Note: the PDK is modified. The flow below ran on ASAP7 with modified .lib files, in which the cells' delays, pin capacitances and power were randomly rescaled. The results are therefore not those of the original ASAP7. The other PDK files (.lef, .gds, wire RC) are unchanged.

<file path="config.mk">
export PLATFORM = asap7
export DESIGN_NAME = piso_serializer
export DESIGN_NICKNAME = d
export VERILOG_FILES = /design/src/rtl/piso_serializer.sv
export SDC_FILE = /design/constraint.sdc
export NUM_CORES = 1
export LEC_CHECK = 0
export BUFFER_PORTS_ARGS = -buffer_cell BUFx2_ASAP7_75t_R
export CORE_MARGIN = 1
export CORE_UTILIZATION = 50
export CORNER = TC
export DETAILED_ROUTE_END_ITERATION = 7
export HOLD_SLACK_MARGIN = 8.0
export PLACE_DENSITY = 0.76
export SETUP_SLACK_MARGIN = 30.0
export SLEW_MARGIN = 25
export SYNTH_ARGS = -nofsm -noshare
export SYNTH_HDL_FRONTEND = slang
export SYNTH_SLANG_ARGS = --single-unit
export TC_NLDM_LIB_FILES = /design/modified/asap7sc7p5t_AO_RVT_TT_nldm_211120.lib /design/modified/asap7sc7p5t_INVBUF_RVT_TT_nldm_220122.lib /design/modified/asap7sc7p5t_OA_RVT_TT_nldm_211120.lib /design/modified/asap7sc7p5t_SIMPLE_RVT_TT_nldm_211120.lib /design/modified/asap7sc7p5t_SEQ_RVT_TT_nldm_220123.lib
</file>
<file path="constraint.sdc">
# times in ps, capacitances in fF
create_clock -name clk -period 650 [get_ports clk]
set_input_delay 65 -clock clk [delete_from_list [all_inputs] [get_ports clk]]
set_output_delay 65 -clock clk [all_outputs]
set_load 5 [all_outputs]
</file>
<file path="src/rtl/piso_serializer.sv">
// Parallel-in, serial-out transmitter with valid/ready load and framing strobes.
// Words stream back-to-back with no idle cycles when upstream keeps din_valid high.
module piso_serializer #(
    parameter int WIDTH     = 8,
    parameter bit MSB_FIRST = 1'b1
) (
    input  logic             clk,
    input  logic             rst,
    input  logic [WIDTH-1:0] din,
    input  logic             din_valid,
    output logic             din_ready,
    output logic             dout,
    output logic             dout_valid,
    output logic             dout_first,
    output logic             dout_last,
    output logic             busy
);

    localparam int CW = $clog2(WIDTH);
    localparam logic [CW-1:0] LAST = CW'(WIDTH - 1);

    typedef enum logic {IDLE, SHIFT} state_t;

    state_t           state;
    logic [WIDTH-1:0] sreg;
    logic [CW-1:0]    cnt;
    logic [CW-1:0]    cnt_inc;
    logic [WIDTH-1:0] shifted;
    logic             accept;

    function automatic logic head(input logic [WIDTH-1:0] w);
        return MSB_FIRST ? w[WIDTH-1] : w[0];
    endfunction

    // Ready in the last-bit cycle lets the next word follow without a gap.
    assign din_ready = (state == IDLE) || (state == SHIFT && cnt == LAST);
    assign accept    = din_valid && din_ready;
    assign busy      = dout_valid;
    assign cnt_inc   = cnt + 1'b1;
    assign shifted   = MSB_FIRST ? {sreg[WIDTH-2:0], 1'b0}
                                 : {1'b0, sreg[WIDTH-1:1]};

    always_ff @(posedge clk) begin
        if (rst) begin
            state      <= IDLE;
            sreg       <= '0;
            cnt        <= '0;
            dout       <= 1'b0;
            dout_valid <= 1'b0;
            dout_first <= 1'b0;
            dout_last  <= 1'b0;
        end else if (accept) begin
            state      <= SHIFT;
            sreg       <= din;
            cnt        <= '0;
            dout       <= head(din);
            dout_valid <= 1'b1;
            dout_first <= 1'b1;
            dout_last  <= 1'b0;
        end else if (state == SHIFT && cnt != LAST) begin
            cnt        <= cnt_inc;
            sreg       <= shifted;
            dout       <= head(shifted);
            dout_first <= 1'b0;
            dout_last  <= (cnt_inc == LAST);
        end else begin
            state      <= IDLE;
            cnt        <= '0;
            dout       <= 1'b0;
            dout_valid <= 1'b0;
            dout_first <= 1'b0;
            dout_last  <= 1'b0;
        end
    end

endmodule

</file>
<file path="asap7_excerpts/config.mk">
# Excerpt of asap7/config.mk
# A value set with ?= is a default, which the design's own settings replace.
export DONT_USE_CELLS          = *x1p*_ASAP7* *xp*_ASAP7*
export DONT_USE_CELLS          += SDF* ICG*
export PLACE_DENSITY ?= 0.60
export MIN_ROUTING_LAYER       ?= M2
export MIN_CLK_ROUTING_LAYER   ?= M4
export MAX_ROUTING_LAYER       ?= M7
</file>
<file path="asap7_excerpts/tech.lef">
# Excerpt of asap7/lef/asap7_tech_1x_201209.lef
LAYER M2
  TYPE ROUTING ;
  DIRECTION HORIZONTAL ;
  WIDTH 0.018 ;
  PITCH 0.045 0.036 ;
END M2
LAYER M3
  TYPE ROUTING ;
  DIRECTION VERTICAL ;
  PITCH 0.036 ;
  WIDTH 0.018 ;
END M3
LAYER M4
  TYPE ROUTING ;
  DIRECTION HORIZONTAL ;
  PITCH 0.048 ;
  WIDTH 0.024 ;
END M4
LAYER M5
  TYPE ROUTING ;
  DIRECTION VERTICAL ;
  PITCH 0.048 ;
  WIDTH 0.024 ;
END M5
LAYER M6
  TYPE ROUTING ;
  DIRECTION HORIZONTAL ;
  PITCH 0.064 ;
  WIDTH 0.032 ;
END M6
LAYER M7
  TYPE ROUTING ;
  DIRECTION VERTICAL ;
  PITCH 0.064 ;
  WIDTH 0.032 ;
  TYPE ROUTING ;
  DIRECTION VERTICAL ;
END M7
# Excerpt of asap7/lef/asap7sc7p5t_28_R_1x_220121a.lef
SITE asap7sc7p5t
  CLASS CORE ;
  SIZE 0.054 BY 0.270 ;
END asap7sc7p5t
</file>
<file path="asap7_excerpts/setRC.tcl">
# Excerpt of asap7/setRC.tcl
# kohm/um and fF/um, for estimates until the routed wires are extracted.
set_layer_rc -layer M2 -resistance 4.62311E-02 -capacitance 1.84542E-01
set_layer_rc -layer M3 -resistance 3.63251E-02 -capacitance 1.53955E-01
set_layer_rc -layer M4 -resistance 2.03083E-02 -capacitance 1.89434E-01
set_layer_rc -layer M5 -resistance 1.93005E-02 -capacitance 1.71593E-01
set_layer_rc -layer M6 -resistance 1.18619E-02 -capacitance 1.76146E-01
set_layer_rc -layer M7 -resistance 1.25311E-02 -capacitance 1.47030E-01
set_wire_rc -signal -resistance 3.23151E-02 -capacitance 1.73323E-01
set_wire_rc -clock -resistance 5.13971E-02 -capacitance 1.44549E-01
</file>
<file path="asap7_excerpts/modified/cells.lib">
/* modified .lib (not the original values) */
/* Excerpt of the modified library that the flow read. Cells: for some kinds of gate, the type with
   the most total area after synthesis of the first run. Some cells of the worst setup path after
   synthesis of the first run are included. Some of that path's arcs have their delay table, with
   only the index points near the path's slews and loads. The other tables are samples, cut to their
   first index points. All files have the units and conditions of the first. Other cells, attributes
   and tables are omitted. */
/* /design/modified/asap7sc7p5t_AO_RVT_TT_nldm_211120.lib (modified) */
library (asap7sc7p5t_AO_RVT_TT_nldm_211120) {
  delay_model : table_lookup;
  capacitive_load_unit (1,ff);
  leakage_power_unit : "1pW";
  time_unit : "1ps";
  voltage_unit : "1V";
  nom_voltage : 0.7;
  lu_table_template (delay_template_7x7_x1) {
    variable_1 : input_net_transition;
    variable_2 : total_output_net_capacitance;
  }
  power_lut_template (power_template_7x7_x1) {
    variable_1 : input_transition_time;
    variable_2 : total_output_net_capacitance;
  }
  cell (AOI211x1_ASAP7_75t_R) {
    area : 0.17496;
    leakage_power () {
      value : 109.64;
    }
    pin (Y) {
      direction : output;
      function : "(!A1 * !B * !C) + (!A2 * !B * !C)";
      timing () {
        related_pin : "A1";
        timing_sense : negative_unate;
        timing_type : combinational;
        cell_rise (delay_template_7x7_x1) {
          index_1 ("5, 10, 20");
          index_2 ("0.72, 1.44, 2.88");
          values ( \
            "17.802, 23.4251, 34.6087", \
            "19.5481, 25.1862, 36.3898", \
            "22.4522, 28.1588, 39.3751" \
          );
        }
      }
      internal_power () {
        related_pin : "C";
        when : "(!A1 * !A2 * !B)";
        rise_power (power_template_7x7_x1) {
          index_1 ("5, 10");
          index_2 ("0.72, 1.44, 2.88");
          values ( \
            "0.214762, 0.21758, 0.220045", \
            "0.209509, 0.212229, 0.216338" \
          );
        }
      }
    }
    pin (A1) {
      direction : input;
      capacitance : 0.698149;
    }
    pin (A2) {
      direction : input;
      capacitance : 0.769299;
    }
    pin (B) {
      direction : input;
      capacitance : 0.748571;
    }
    pin (C) {
      direction : input;
      capacitance : 0.819561;
    }
  }
}
/* /design/modified/asap7sc7p5t_INVBUF_RVT_TT_nldm_220122.lib (modified) */
library (asap7sc7p5t_INVBUF_RVT_TT_nldm_211120) {
  lu_table_template (delay_template_7x7_x1) {
    variable_1 : input_net_transition;
    variable_2 : total_output_net_capacitance;
  }
  cell (BUFx2_ASAP7_75t_R) {
    area : 0.0729;
    leakage_power () {
      value : 294.68;
    }
    pin (Y) {
      direction : output;
      function : "A";
    }
    pin (A) {
      direction : input;
      capacitance : 0.438109;
    }
  }
  cell (BUFx4f_ASAP7_75t_R) {
    area : 0.11664;
    pin (Y) {
      direction : output;
      function : "A";
      timing () {
        related_pin : "A";
        timing_sense : positive_unate;
        timing_type : combinational;
        cell_rise (delay_template_7x7_x1) {
          index_1 ("10, 20, 40");
          index_2 ("5.76, 11.52");
          values ( \
            "22.3254, 28.616", \
            "25.7217, 31.9747", \
            "31.1409, 37.4735" \
          );
        }
      }
    }
    pin (A) {
      direction : input;
      capacitance : 0.823436;
    }
  }
  cell (BUFx6f_ASAP7_75t_R) {
    area : 0.1458;
    pin (Y) {
      direction : output;
      function : "A";
      timing () {
        related_pin : "A";
        timing_sense : positive_unate;
        timing_type : combinational;
        cell_fall (delay_template_7x7_x1) {
          index_1 ("10, 20");
          index_2 ("2.88, 5.76");
          values ( \
            "18.3932, 20.7336", \
            "22.1108, 24.4181" \
          );
        }
      }
    }
    pin (A) {
      direction : input;
      capacitance : 0.986353;
    }
  }
  cell (INVx1_ASAP7_75t_R) {
    area : 0.04374;
    leakage_power () {
      value : 98.7365;
    }
    pin (Y) {
      direction : output;
      function : "!A";
      timing () {
        related_pin : "A";
        timing_sense : negative_unate;
        timing_type : combinational;
        cell_rise (delay_template_7x7_x1) {
          index_1 ("5, 10");
          index_2 ("0.72, 1.44, 2.88");
          values ( \
            "7.59787, 10.8254, 17.1331", \
            "9.5693, 12.7775, 19.0442" \
          );
        }
      }
    }
    pin (A) {
      direction : input;
      capacitance : 0.51454;
    }
  }
}
/* /design/modified/asap7sc7p5t_OA_RVT_TT_nldm_211120.lib (modified) */
library (asap7sc7p5t_OA_RVT_TT_nldm_211120) {
  lu_table_template (delay_template_7x7_x1) {
    variable_1 : input_net_transition;
    variable_2 : total_output_net_capacitance;
  }
  cell (OA21x2_ASAP7_75t_R) {
    area : 0.10206;
    leakage_power () {
      value : 473.007;
    }
    pin (Y) {
      direction : output;
      function : "(A1 * B) + (A2 * B)";
      timing () {
        related_pin : "A1";
        timing_sense : positive_unate;
        timing_type : combinational;
        cell_rise (delay_template_7x7_x1) {
          index_1 ("5, 10");
          index_2 ("1.44, 2.88");
          values ( \
            "32.3937, 38.0576", \
            "34.7295, 40.3894" \
          );
        }
      }
    }
    pin (A1) {
      direction : input;
      capacitance : 0.538043;
    }
    pin (A2) {
      direction : input;
      capacitance : 0.567344;
    }
    pin (B) {
      direction : input;
      capacitance : 0.555474;
    }
  }
}
/* /design/modified/asap7sc7p5t_SIMPLE_RVT_TT_nldm_211120.lib (modified) */
library (asap7sc7p5t_SIMPLE_RVT_TT_nldm_211120) {
  lu_table_template (delay_template_7x7_x1) {
    variable_1 : input_net_transition;
    variable_2 : total_output_net_capacitance;
  }
  power_lut_template (power_template_7x7_x1) {
    variable_1 : input_transition_time;
    variable_2 : total_output_net_capacitance;
  }
  cell (AND3x1_ASAP7_75t_R) {
    area : 0.08748;
    leakage_power () {
      value : 183.383;
    }
    pin (Y) {
      direction : output;
      function : "(A * B * C)";
      timing () {
        related_pin : "A";
        timing_sense : positive_unate;
        timing_type : combinational;
        cell_rise (delay_template_7x7_x1) {
          index_1 ("5, 10");
          index_2 ("0.72, 1.44, 2.88");
          values ( \
            "21.9032, 25.6856, 32.1542", \
            "23.199, 27.0287, 33.423" \
          );
        }
      }
      internal_power () {
        related_pin : "C";
        rise_power (power_template_7x7_x1) {
          index_1 ("5, 10, 20");
          index_2 ("0.72, 1.44, 2.88");
          values ( \
            "0.0730738, 0.0762614, 0.0796875", \
            "0.0706709, 0.0737124, 0.077159", \
            "0.0671283, 0.0698879, 0.0715999" \
          );
        }
      }
    }
    pin (A) {
      direction : input;
      capacitance : 0.507189;
    }
    pin (B) {
      direction : input;
      capacitance : 0.475593;
    }
    pin (C) {
      direction : input;
      capacitance : 0.474969;
    }
  }
  cell (NAND2x1_ASAP7_75t_R) {
    area : 0.08748;
    leakage_power () {
      value : 234.475;
    }
    pin (Y) {
      direction : output;
      function : "(!A) + (!B)";
    }
    pin (A) {
      direction : input;
      capacitance : 0.831754;
    }
    pin (B) {
      direction : input;
      capacitance : 0.831878;
    }
  }
  cell (NAND2x2_ASAP7_75t_R) {
    area : 0.1458;
    pin (Y) {
      direction : output;
      function : "(!A) + (!B)";
      timing () {
        related_pin : "B";
        timing_sense : negative_unate;
        timing_type : combinational;
        cell_rise (delay_template_7x7_x1) {
          index_1 ("10, 20");
          index_2 ("1.44, 2.88");
          values ( \
            "16.0602, 20.8193", \
            "20.9832, 26.3941" \
          );
        }
      }
    }
    pin (A) {
      direction : input;
      capacitance : 1.61452;
    }
    pin (B) {
      direction : input;
      capacitance : 1.7132;
    }
  }
  cell (NOR2x1_ASAP7_75t_R) {
    area : 0.08748;
    leakage_power () {
      value : 118.17;
    }
    pin (Y) {
      direction : output;
      function : "(!A * !B)";
      timing () {
        related_pin : "A";
        timing_sense : negative_unate;
        timing_type : combinational;
        cell_rise (delay_template_7x7_x1) {
          index_1 ("5, 10, 20");
          index_2 ("0.72, 1.44");
          values ( \
            "11.3953, 14.84", \
            "13.2414, 16.7134", \
            "16.1725, 20.0359" \
          );
        }
      }
    }
    pin (A) {
      direction : input;
      capacitance : 0.811102;
    }
    pin (B) {
      direction : input;
      capacitance : 0.823916;
    }
  }
  cell (OR3x1_ASAP7_75t_R) {
    area : 0.08748;
    leakage_power () {
      value : 130.398;
    }
    pin (Y) {
      direction : output;
      function : "(A) + (B) + (C)";
      timing () {
        related_pin : "A";
        timing_sense : positive_unate;
        timing_type : combinational;
        cell_fall (delay_template_7x7_x1) {
          index_1 ("40, 80");
          index_2 ("0.72, 1.44, 2.88");
          values ( \
            "34.7768, 38.4082, 44.3262", \
            "42.8633, 46.5811, 52.6663" \
          );
        }
      }
    }
    pin (A) {
      direction : input;
      capacitance : 0.461377;
    }
    pin (B) {
      direction : input;
      capacitance : 0.431388;
    }
    pin (C) {
      direction : input;
      capacitance : 0.431611;
    }
  }
  cell (XOR2x2_ASAP7_75t_R) {
    area : 0.16038;
    leakage_power () {
      value : 454.66;
    }
    pin (Y) {
      direction : output;
      function : "(A * !B) + (!A * B)";
      timing () {
        related_pin : "A";
        timing_sense : positive_unate;
        timing_type : combinational;
        when : "!B";
        cell_rise (delay_template_7x7_x1) {
          index_1 ("5, 10, 20");
          index_2 ("1.44, 2.88, 5.76");
          values ( \
            "24.8611, 29.0774, 36.3035", \
            "26.163, 30.3765, 37.6025", \
            "28.5771, 32.7709, 39.9717" \
          );
        }
      }
    }
    pin (A) {
      direction : input;
      capacitance : 0.810337;
    }
    pin (B) {
      direction : input;
      capacitance : 0.855387;
    }
  }
}
/* /design/modified/asap7sc7p5t_SEQ_RVT_TT_nldm_220123.lib (modified) */
library (asap7sc7p5t_SEQ_RVT_TT_nldm_220123) {
  lu_table_template (delay_template_7x7) {
    variable_1 : input_net_transition;
    variable_2 : total_output_net_capacitance;
  }
  power_lut_template (passive_power_template_7x1) {
    variable_1 : input_transition_time;
  }
  cell (DFFHQNx1_ASAP7_75t_R) {
    area : 0.2916;
    leakage_power () {
      value : 461.771;
    }
    pin (QN) {
      direction : output;
      function : "IQN";
      timing () {
        related_pin : "CLK";
        timing_sense : non_unate;
        timing_type : rising_edge;
        cell_fall (delay_template_7x7) {
          index_1 ("5, 10, 20");
          index_2 ("1.44, 2.88");
          values ( \
            "65.8178, 76.6284", \
            "68.0765, 78.888", \
            "72.3312, 83.1406" \
          );
        }
      }
    }
    pin (CLK) {
      direction : input;
      capacitance : 0.351305;
      internal_power () {
        when : "(!D * !QN)";
        fall_power (passive_power_template_7x1) {
          index_1 ("5, 10");
          values ( \
            "0.436116, 0.433508" \
          );
        }
      }
    }
    pin (D) {
      direction : input;
      capacitance : 0.413528;
    }
    ff (IQN,IQNN) {
      clocked_on : "CLK";
      next_state : "!D";
    }
  }
}
</file>
Results with the modified .lib:
; Word-level counts from Yosys, hierarchy flattened
; Cells that the tools add are included.
[word_totals]
reg_bits = 14
latchBits = 0
ramBits = 0
rom_bits = 0
inputBits = 11
word_cells = 26
memories = 0
[op_classes]
add_sub_neg = 1
mul = 0
div_mod_pow = 0
order_cmp = 0
eq_ne = 4
shifts = 0
mux = 7
bitwise_logic = 2
reduce_logical = 6
[op_table]
columns = operator, n
row1 = $mux 7, 2
row2 = $eq 3x3->1 const B, 2
row3 = $mux 1, 5
row4 = $add 3x1->3 const B, 1
row5 = $logic_and 1x1->1, 3
row6 = $ne 3x3->1 const B, 1
row7 = $reduce_or 3->1, 1
row8 = $ne 2x2->1 const B, 1
row9 = $not 1->1, 2
row10 = $reduce_bool 2->1, 1
row11 = $logic_or 1x1->1, 1

; Longest topological paths before layout
; Gate-level depths: netlist of the first run.
[depth]
ltp_word = 5
ltp_mapped = 5
depth_no_buf = 3

; Worst setup path after synthesis of the first run
; OpenSTA, ideal clock, no wires.
[synth_timing]
path_kind = register to output
from = register cnt[0]
to = output port din_ready
arrival_time_ps = 182.5
slack_ps = 402.5
path_stages_with_launch = 5
n_path_buf = 2
cell_sequence = DFFHQNx1 -> OR3x1 -> BUFx6f -> NAND2x2 -> BUFx4f
[synth_via]
elab_chain_cells = 3
[synth_rtl]
columns = element, line_no
row1 = start: declaration, 26  ; logic [CW-1:0] cnt;
row2 = start signal: assignment, 61  ; cnt <= cnt_inc;
row3 = $eq 3x3->1, 36  ; assign din_ready = (state == IDLE) || (state == SHIFT && cnt == LAST);
row4 = $logic_and 1x1->1, 36
row5 = $logic_or 1x1->1, 36
row6 = end: declaration, 11  ; output logic din_ready,
; Every way passes these cells.

; Final worst setup path of the first run
; Ends and elaborated chain as after synthesis.

; The excerpt's cells in the synthesized netlist of the first run
[synth_cell_usage]
columns = cell_type, n, area_um2
row1 = DFFHQNx1, 14, 4.082
row2 = AND3x1, 10, 0.875
row3 = AOI211x1, 5, 0.875
row4 = OA21x2, 5, 0.510
row5 = NAND2x1, 5, 0.437
row6 = INVx1, 9, 0.394
row7 = BUFx2, 4, 0.292
row8 = NOR2x1, 3, 0.262
row9 = XOR2x2, 1, 0.160
row10 = BUFx6f, 1, 0.146
row11 = NAND2x2, 1, 0.146
row12 = BUFx4f, 1, 0.117
row13 = OR3x1, 1, 0.087
row14 = types not in the excerpt (8), 10, 1.035
row15 = total, 70, 9.419

; Worst setup path after synthesis of the first run, arc by arc
; OpenSTA, ideal clock, no wires.
[synth_path_start]
path_kind = register to output
launch_clock_arrival_ps = 0.0
[synth_path_arcs]
columns = cell_type, pins, edges, input_transition_ps, fanout, load_fF, cell_delay_ps
row1 = DFFHQNx1, CLK->QN, rise->fall, 0.0, 4, 2.74, 73.3
row2 = OR3x1, A->Y, fall->fall, 44.2, 1, 0.99, 37.0
row3 = BUFx6f, A->Y, fall->fall, 14.4, 9, 5.42, 22.1
row4 = NAND2x2, B->Y, fall->rise, 11.4, 2, 1.32, 16.3
row5 = BUFx4f, A->Y, rise->rise, 29.8, 10, 10.70, 33.8
[synth_capture]
arrival_time_ps = 182.5
required_time_ps = 585.0
slack_ps = 402.5

Results with the modified .lib:
==> impl_metrics.py, run 1 <==
metrics = {
    "placement": {
        "portBuffers": 16,
        "dp_hpwl_microns": 110,
        "place_inst": 110,
        "gp_congestion": 0.466,
        "place_worst_setup_slack_ps": 345,
    },
    "outcome": {
        "outcome": "complete, no violations",
    },
    "sta": {
        "fin_skew_ps": 1.79,
        "relSlewSlack": 0.756,
        "worst_slew_pin_slew_ps": 78.1,
        "finalCriticalPeriod_ps": 358,
        "min_period_over_period": 0.550,
        "setup_tns_ps": 0,
        "finalHoldViolations": 0,
        "clock.fmax_ghz": 2.80,
        "fin_ws_ps": 292,
        "setup_viol": 0,
        "rsz0062_at_grt": "false",
        "drv_slew": 0,
    },
    "worst_setup_path": {
        "crit_fanout": 11,
        "arrival_ps": 293,
        "cp.required_ps": 585,
        "regToRegSetupSlack_ps": 366,
        "r2r-start": "cnt[0]",
        "critPathLaunchType": "flop",
        "critPathCaptureType": "output port",
        "r2r_end": "sreg[6]",
        "crit_type": "flop to output port",
        "r2r_cells": 3,
    },
    "drt": {
        "viasPerCell": 5.77,
        "wl_m3_microns": 61,
        "wl_m2_microns": 62,
        "postRouteAntennaNets": 0,
        "wire_per_inst_microns": 1.27,
        "drc": 0,
        "vias": 658,
        "drt_iter0_markers": 0,
        "m4WireLength_microns": 9,
        "first_pass_iters": 1,
        "drt-total-wl_microns": 145,
    },
    "min_path": {
        "hold_end": "state",
        "min-delay-start": "rst",
        "holdPathStages": 2,
        "hold_class": "input pin to flop",
    },
    "yosys": {
        "ys_ff_latch": 14,
        "synth_area_leader_cell": "DFFHQNx1",
        "synth_cells": 70,
        "synthTopCellsByArea": "DFFHQNx1 (43%), AND3x1 (9.3%), AOI211x1 (9.3%)",
        "yosys.cell_types.count": 21,
        "synth_top_area_share": 0.433,
        "seq_area_frac_synth": 0.433,
        "yosys_warnings": 1,
        "syn-num-nets": 81,
        "avgSynthCellArea_sq_um": 0.135,
        "syn_area_sq_um": 9.42,
    },
    "global_routing": {
        "grt_pass1_vias": 585,
        "grt_max_degree": 18,
        "grt_usage": 0.0489,
        "overflow": 0,
        "grt_pass1_wl_microns": 248,
    },
    "floorplan": {
        "io_pins": 17,
        "rows": 15,
        "coreArea_sq_um": 17.3,
        "die_y_microns": 6.34,
        "dieWidth_microns": 6.34,
        "die_area_sq_um": 40.2,
        "start_util": 0.545,
    },
    "final_layout": {
        "layout-drive-gt1-share": 0.381,
        "instances_no_fill": 114,
        "final_common_cell": "BUFx2",
        "nets": 96,
        "layout_common_cells": "BUFx2 (19), DFFHQNx1 (14), AND3x1 (10)",
        "fillers": 105,
        "antenna_cells": 0,
        "area_growth_pct": 20.0,
    },
    "clock_network": {
        "clk_path_buf_depth": 2,
        "clk_pin_slew_ps": 22,
        "numCtsBuffers": 3,
        "ctsHoldBuffers": 0,
        "h-tree-depth": 1,
        "postCtsSetupRepairBufs": 0,
        "clk_latency_ps": 41,
        "cts_tree": "done",
        "cts_sinks": 14,
        "clockRootBuffer": "BUFx2",
        "ctsResizeCount": 0,
    },
    "power_and_ir_drop": {
        "p_switching_w": 0.0000119,
        "ir_drop_v": 0.00119,
        "p_int_w": 0.0000301,
        "leakagePower_nw": 17.2,
        "p_sw_frac": 0.284,
        "p_clk_frac": 0.306,
        "seqPwrFrac": 0.509,
        "p_per_area_nw_per_um2": 3720,
        "pwr-share-comb": 0.184,
    },
    "run": {
        "max-cap-violations": 0,
    },
}
[registers in the layout, summed over array words and instances, names as in the netlist]
signal      flops
dout_first      1
sreg            7
state           1
dout_last       1
cnt             3
dout            1
[worst max path at each step]
stage	cells after the start	start	endpoint
after floorplan	4	cnt[0]	din_ready
after global placement	3	cnt[0]	din_ready
after detailed placement	3	cnt[0]	din_ready
after CTS	3	cnt[0]	din_ready
after global routing	3	cnt[0]	din_ready
final	3	cnt[0]	din_ready
[worst max-delay path, stage by stage, from the launching register on]
cell and delay, ps:
DFFHQNx1 85, OR3x1 59, NAND2x2 61, BUFx2 44
[power groups by stage]
stage	Combinational [W]	Clock [W]	Sequential, W
after CTS	0.00000776	0.0000130	0.0000214
after global placement	0.00000771	0	0.0000221
after floorplan	0.00000648	0	0.0000221
final	0.00000775	0.0000129	0.0000214
after global routing	0.00000813	0.0000140	0.0000215
after detailed placement	0.00000774	0	0.0000222
[per-layer routing]
layer | GRT usage | part of all wire | up-vias
M1 | - | - | 258
M2 | 0.107 | 0.43 | 352
M3 | 0.0766 | 0.42 | 34
M4 | 0.0247 | 0.062 | 14
M5 | 0.0369 | 0.083 | 0
M6 | 0 | 0 | 0
M7 | 0 | 0 | -
[per-stage QoR]
step                       util  hold WS [ps]  power (W)  cell area [sq um]
after detailed placement  0.631          83.0  0.0000299               10.9
after CTS                 0.654          43.4  0.0000421               11.3
after floorplan               -          79.5  0.0000285               9.42
after global placement    0.631          80.6  0.0000299               10.9
after global routing      0.654          42.7  0.0000436               11.3
final                     0.654          44.0  0.0000420               11.3
[final cells by class]
type	instances	area [sq um]	share of cell area
clock buffer	4	0.394	0.0348
inverter	10	0.467	0.0413
sequential	14	4.08	0.361
tap	30	0.875	0.0774
timing repair buffer	16	1.17	0.103
multi-input combinational	40	4.32	0.382
[synthesized netlist by cell type]
cell      number
AND2x2         2
AND3x1        10
AND4x2         1
AO21x1         2
AO221x1        1
AOI211x1       5
AOI21x1        1
BUFx2          4
BUFx4f         1
BUFx6f         1
DFFHQNx1      14
INVx1          9
INVx3          1
NAND2x1        5
NAND2x2        1
NOR2x1         3
OA211x2        1
OA21x2         5
OAI21x1        1
OR3x1          1
XOR2x2         1
[kinds of logic (layout without fill, tap and decap cells)]
kind of cell,Yosys count,in the layout,synth area share
xor gates and xnor gates,1,1,0.0170
and+or+nand+nor,23,23,0.223
buffers and inverters,16,30,0.108
DFF,14,14,0.433
AOI/OAI and AO/OA,16,16,0.218
Power figures use the tool's default switching activity.
==> run 2, diff against run 1 <==
==> constraint.sdc (replaced) <==
# times in ps, capacitances in fF
create_clock -name clk -period 334 [get_ports clk]
set_input_delay 33.4 -clock clk [delete_from_list [all_inputs] [get_ports clk]]
set_output_delay 33.4 -clock clk [all_outputs]
set_load 5 [all_outputs]
Results with the modified .lib:
==> impl_metrics.py, run 2 (same netlist as run 1, synthesis figures left out) <==
metrics = {
    "run": {
        "max-cap-violations": 0,
    },
    "worst_setup_path": {
        "crit_path_top_delay_cell": "DFFHQNx1",
        "regToRegSetupSlack_ps": 79,
        "path_buf_inv": 1,
        "critPathCaptureType": "output port",
        "r2r_cells": 3,
        "cp.required_ps": 301,
        "crit_type": "flop to output port",
        "critPathLaunchType": "flop",
        "r2r_end": "sreg[6]",
        "worstPathCellList": "OR3x1, NAND2x2, BUFx2",
        "r2r-start": "cnt[1]",
        "crit_family": "simple AND/OR/NAND/NOR gates",
        "crit_path_max_incr_delay_ps": 85,
        "arrival_ps": 253,
        "crit_fanout": 9,
    },
    "drt": {
        "first_pass_iters": 2,
        "viasPerCell": 5.25,
        "drt_iter0_markers": 18,
        "vias": 604,
        "wire_per_inst_microns": 1.27,
        "drt-total-wl_microns": 146,
        "drc": 0,
        "postRouteAntennaNets": 0,
    },
    "sta": {
        "min_period_over_period": 0.858,
        "fin_skew_ps": 2.87,
        "drv_slew": 0,
        "worst_slew_pin_slew_ps": 64.2,
        "setup_tns_ps": 0,
        "setup_viol": 0,
        "finalHoldViolations": 0,
        "relSlewSlack": 0.799,
        "clock.fmax_ghz": 3.49,
        "rsz0062_at_grt": "false",
        "finalCriticalPeriod_ps": 287,
    },
    "power_and_ir_drop": {
        "p_clk_frac": 0.305,
        "p_switching_w": 0.0000233,
        "p_per_area_nw_per_um2": 7210,
        "p_sw_frac": 0.284,
        "pwr-share-comb": 0.187,
        "p_int_w": 0.0000587,
        "ir_drop_v": 0.00166,
        "leakagePower_nw": 17.4,
        "seqPwrFrac": 0.508,
    },
    "final_layout": {
        "regMostFlops": "sreg",
        "largest_reg_flops": 7,
        "post-route-cell-area_sq_um": 11.4,
        "nets": 97,
        "final_common_cell": "BUFx2",
        "area_growth_pct": 20.9,
        "layout_common_cells": "BUFx2 (19), DFFHQNx1 (14), AND3x1 (10)",
        "antenna_cells": 0,
        "top_regs": "sreg: 7 flops, cnt: 3 flops",
        "layout-drive-gt1-share": 0.388,
        "instances_no_fill": 115,
    },
    "placement": {
        "portBuffers": 16,
        "postPlaceCellArea_sq_um": 11.0,
        "place_inst": 111,
        "dp_hpwl_microns": 116,
        "gp_congestion": 0.470,
    },
    "floorplan": {
        "io_pins": 17,
        "start_util": 0.545,
        "die_y_microns": 6.34,
        "dieWidth_microns": 6.34,
        "coreArea_sq_um": 17.3,
        "die_area_sq_um": 40.2,
        "rows": 15,
    },
    "clock_network": {
        "postCtsSetupRepairBufs": 0,
        "clockRootBuffer": "BUFx2",
        "cts_tree": "done",
        "h-tree-depth": 1,
        "ctsHoldBuffers": 0,
        "clk_pin_slew_ps": 21,
        "cts_sinks": 14,
        "ctsResizeCount": 0,
        "numCtsBuffers": 3,
        "clk_latency_ps": 41,
        "clk_path_buf_depth": 2,
    },
    "global_routing": {
        "top_usage_layer": "M2",
        "overflow": 0,
        "use_m4": 0.0258,
        "grt_pass1_wl_microns": 243,
        "m3_usage": 0.0860,
        "grt_usage": 0.0479,
        "grt_pass1_vias": 590,
        "grt_max_degree": 18,
        "grt_use_m2": 0.0981,
    },
    "min_path": {
        "min-delay-start": "rst",
        "hold_class": "input pin to flop",
        "holdPathStages": 2,
        "hold_end": "state",
    },
    "outcome": {
        "outcome": "complete, no violations",
    },
}
## run 2: cell types whose count changed in the layout (fill, tap and decap cells not counted), sizes merged
cell,change
BUF,+1
## run 2: worst max path at each step
stage,cells past startpoint,to,slack [ps],startpoint
6_report,3,din_ready,47,cnt[1]
3_5_place_dp,4,dout,82,cnt[1]
3_3_place_gp,3,sreg[6],86,cnt[1]
2_1_floorplan,5,dout,98,cnt[0]
4_1_cts,3,din_ready,47,cnt[1]
5_1_grt,3,din_ready,37,cnt[1]
## run 2: worst reg2reg max path, stage delays in order, from the launching register on
cell and delay, ps:
DFFHQNx1 85, OR3x1 58, AO221x1 52, OA211x2 55
## run 2: metrics by stage
stage               total power [W]  utilization  hold WS (ps)  setup slack (ps)
floorplan                 0.0000555            -          57.1              98.3
global placement          0.0000584        0.636          60.4              86.3
detailed placement        0.0000586        0.636          61.1              82.2
CTS                       0.0000825        0.659          11.9              47.1
global route              0.0000846        0.659          10.4              36.7
finish                    0.0000821        0.659          12.4              47.5
## run 2: power groups by stage
stage,Sequential (W),Combinational [W],Clock [W]
detailed placement,0.0000432,0.0000153,0
global route,0.0000418,0.0000161,0.0000266
CTS,0.0000417,0.0000154,0.0000253
finish,0.0000417,0.0000153,0.0000251
floorplan,0.0000429,0.0000126,0
global placement,0.0000431,0.0000153,0
## run 2: layout make-up
class	instances	area [sq um]
Fill cell	105	5.89
Multi-Input combinational cell	40	4.32
Clock buffer	4	0.394
Timing Repair Buffer	17	1.25
Sequential cell	14	4.08
Inverter	10	0.467
Tap cell	30	0.875
## run 2: layer usage
metal  wire, microns  share of wire  vias up
M7                 0              0        -
M6                 0              0        0
M5                 8          0.055        2
M4                12          0.082       12
M3                64           0.44       34
M2                60           0.41      296
M1                 -              -      260
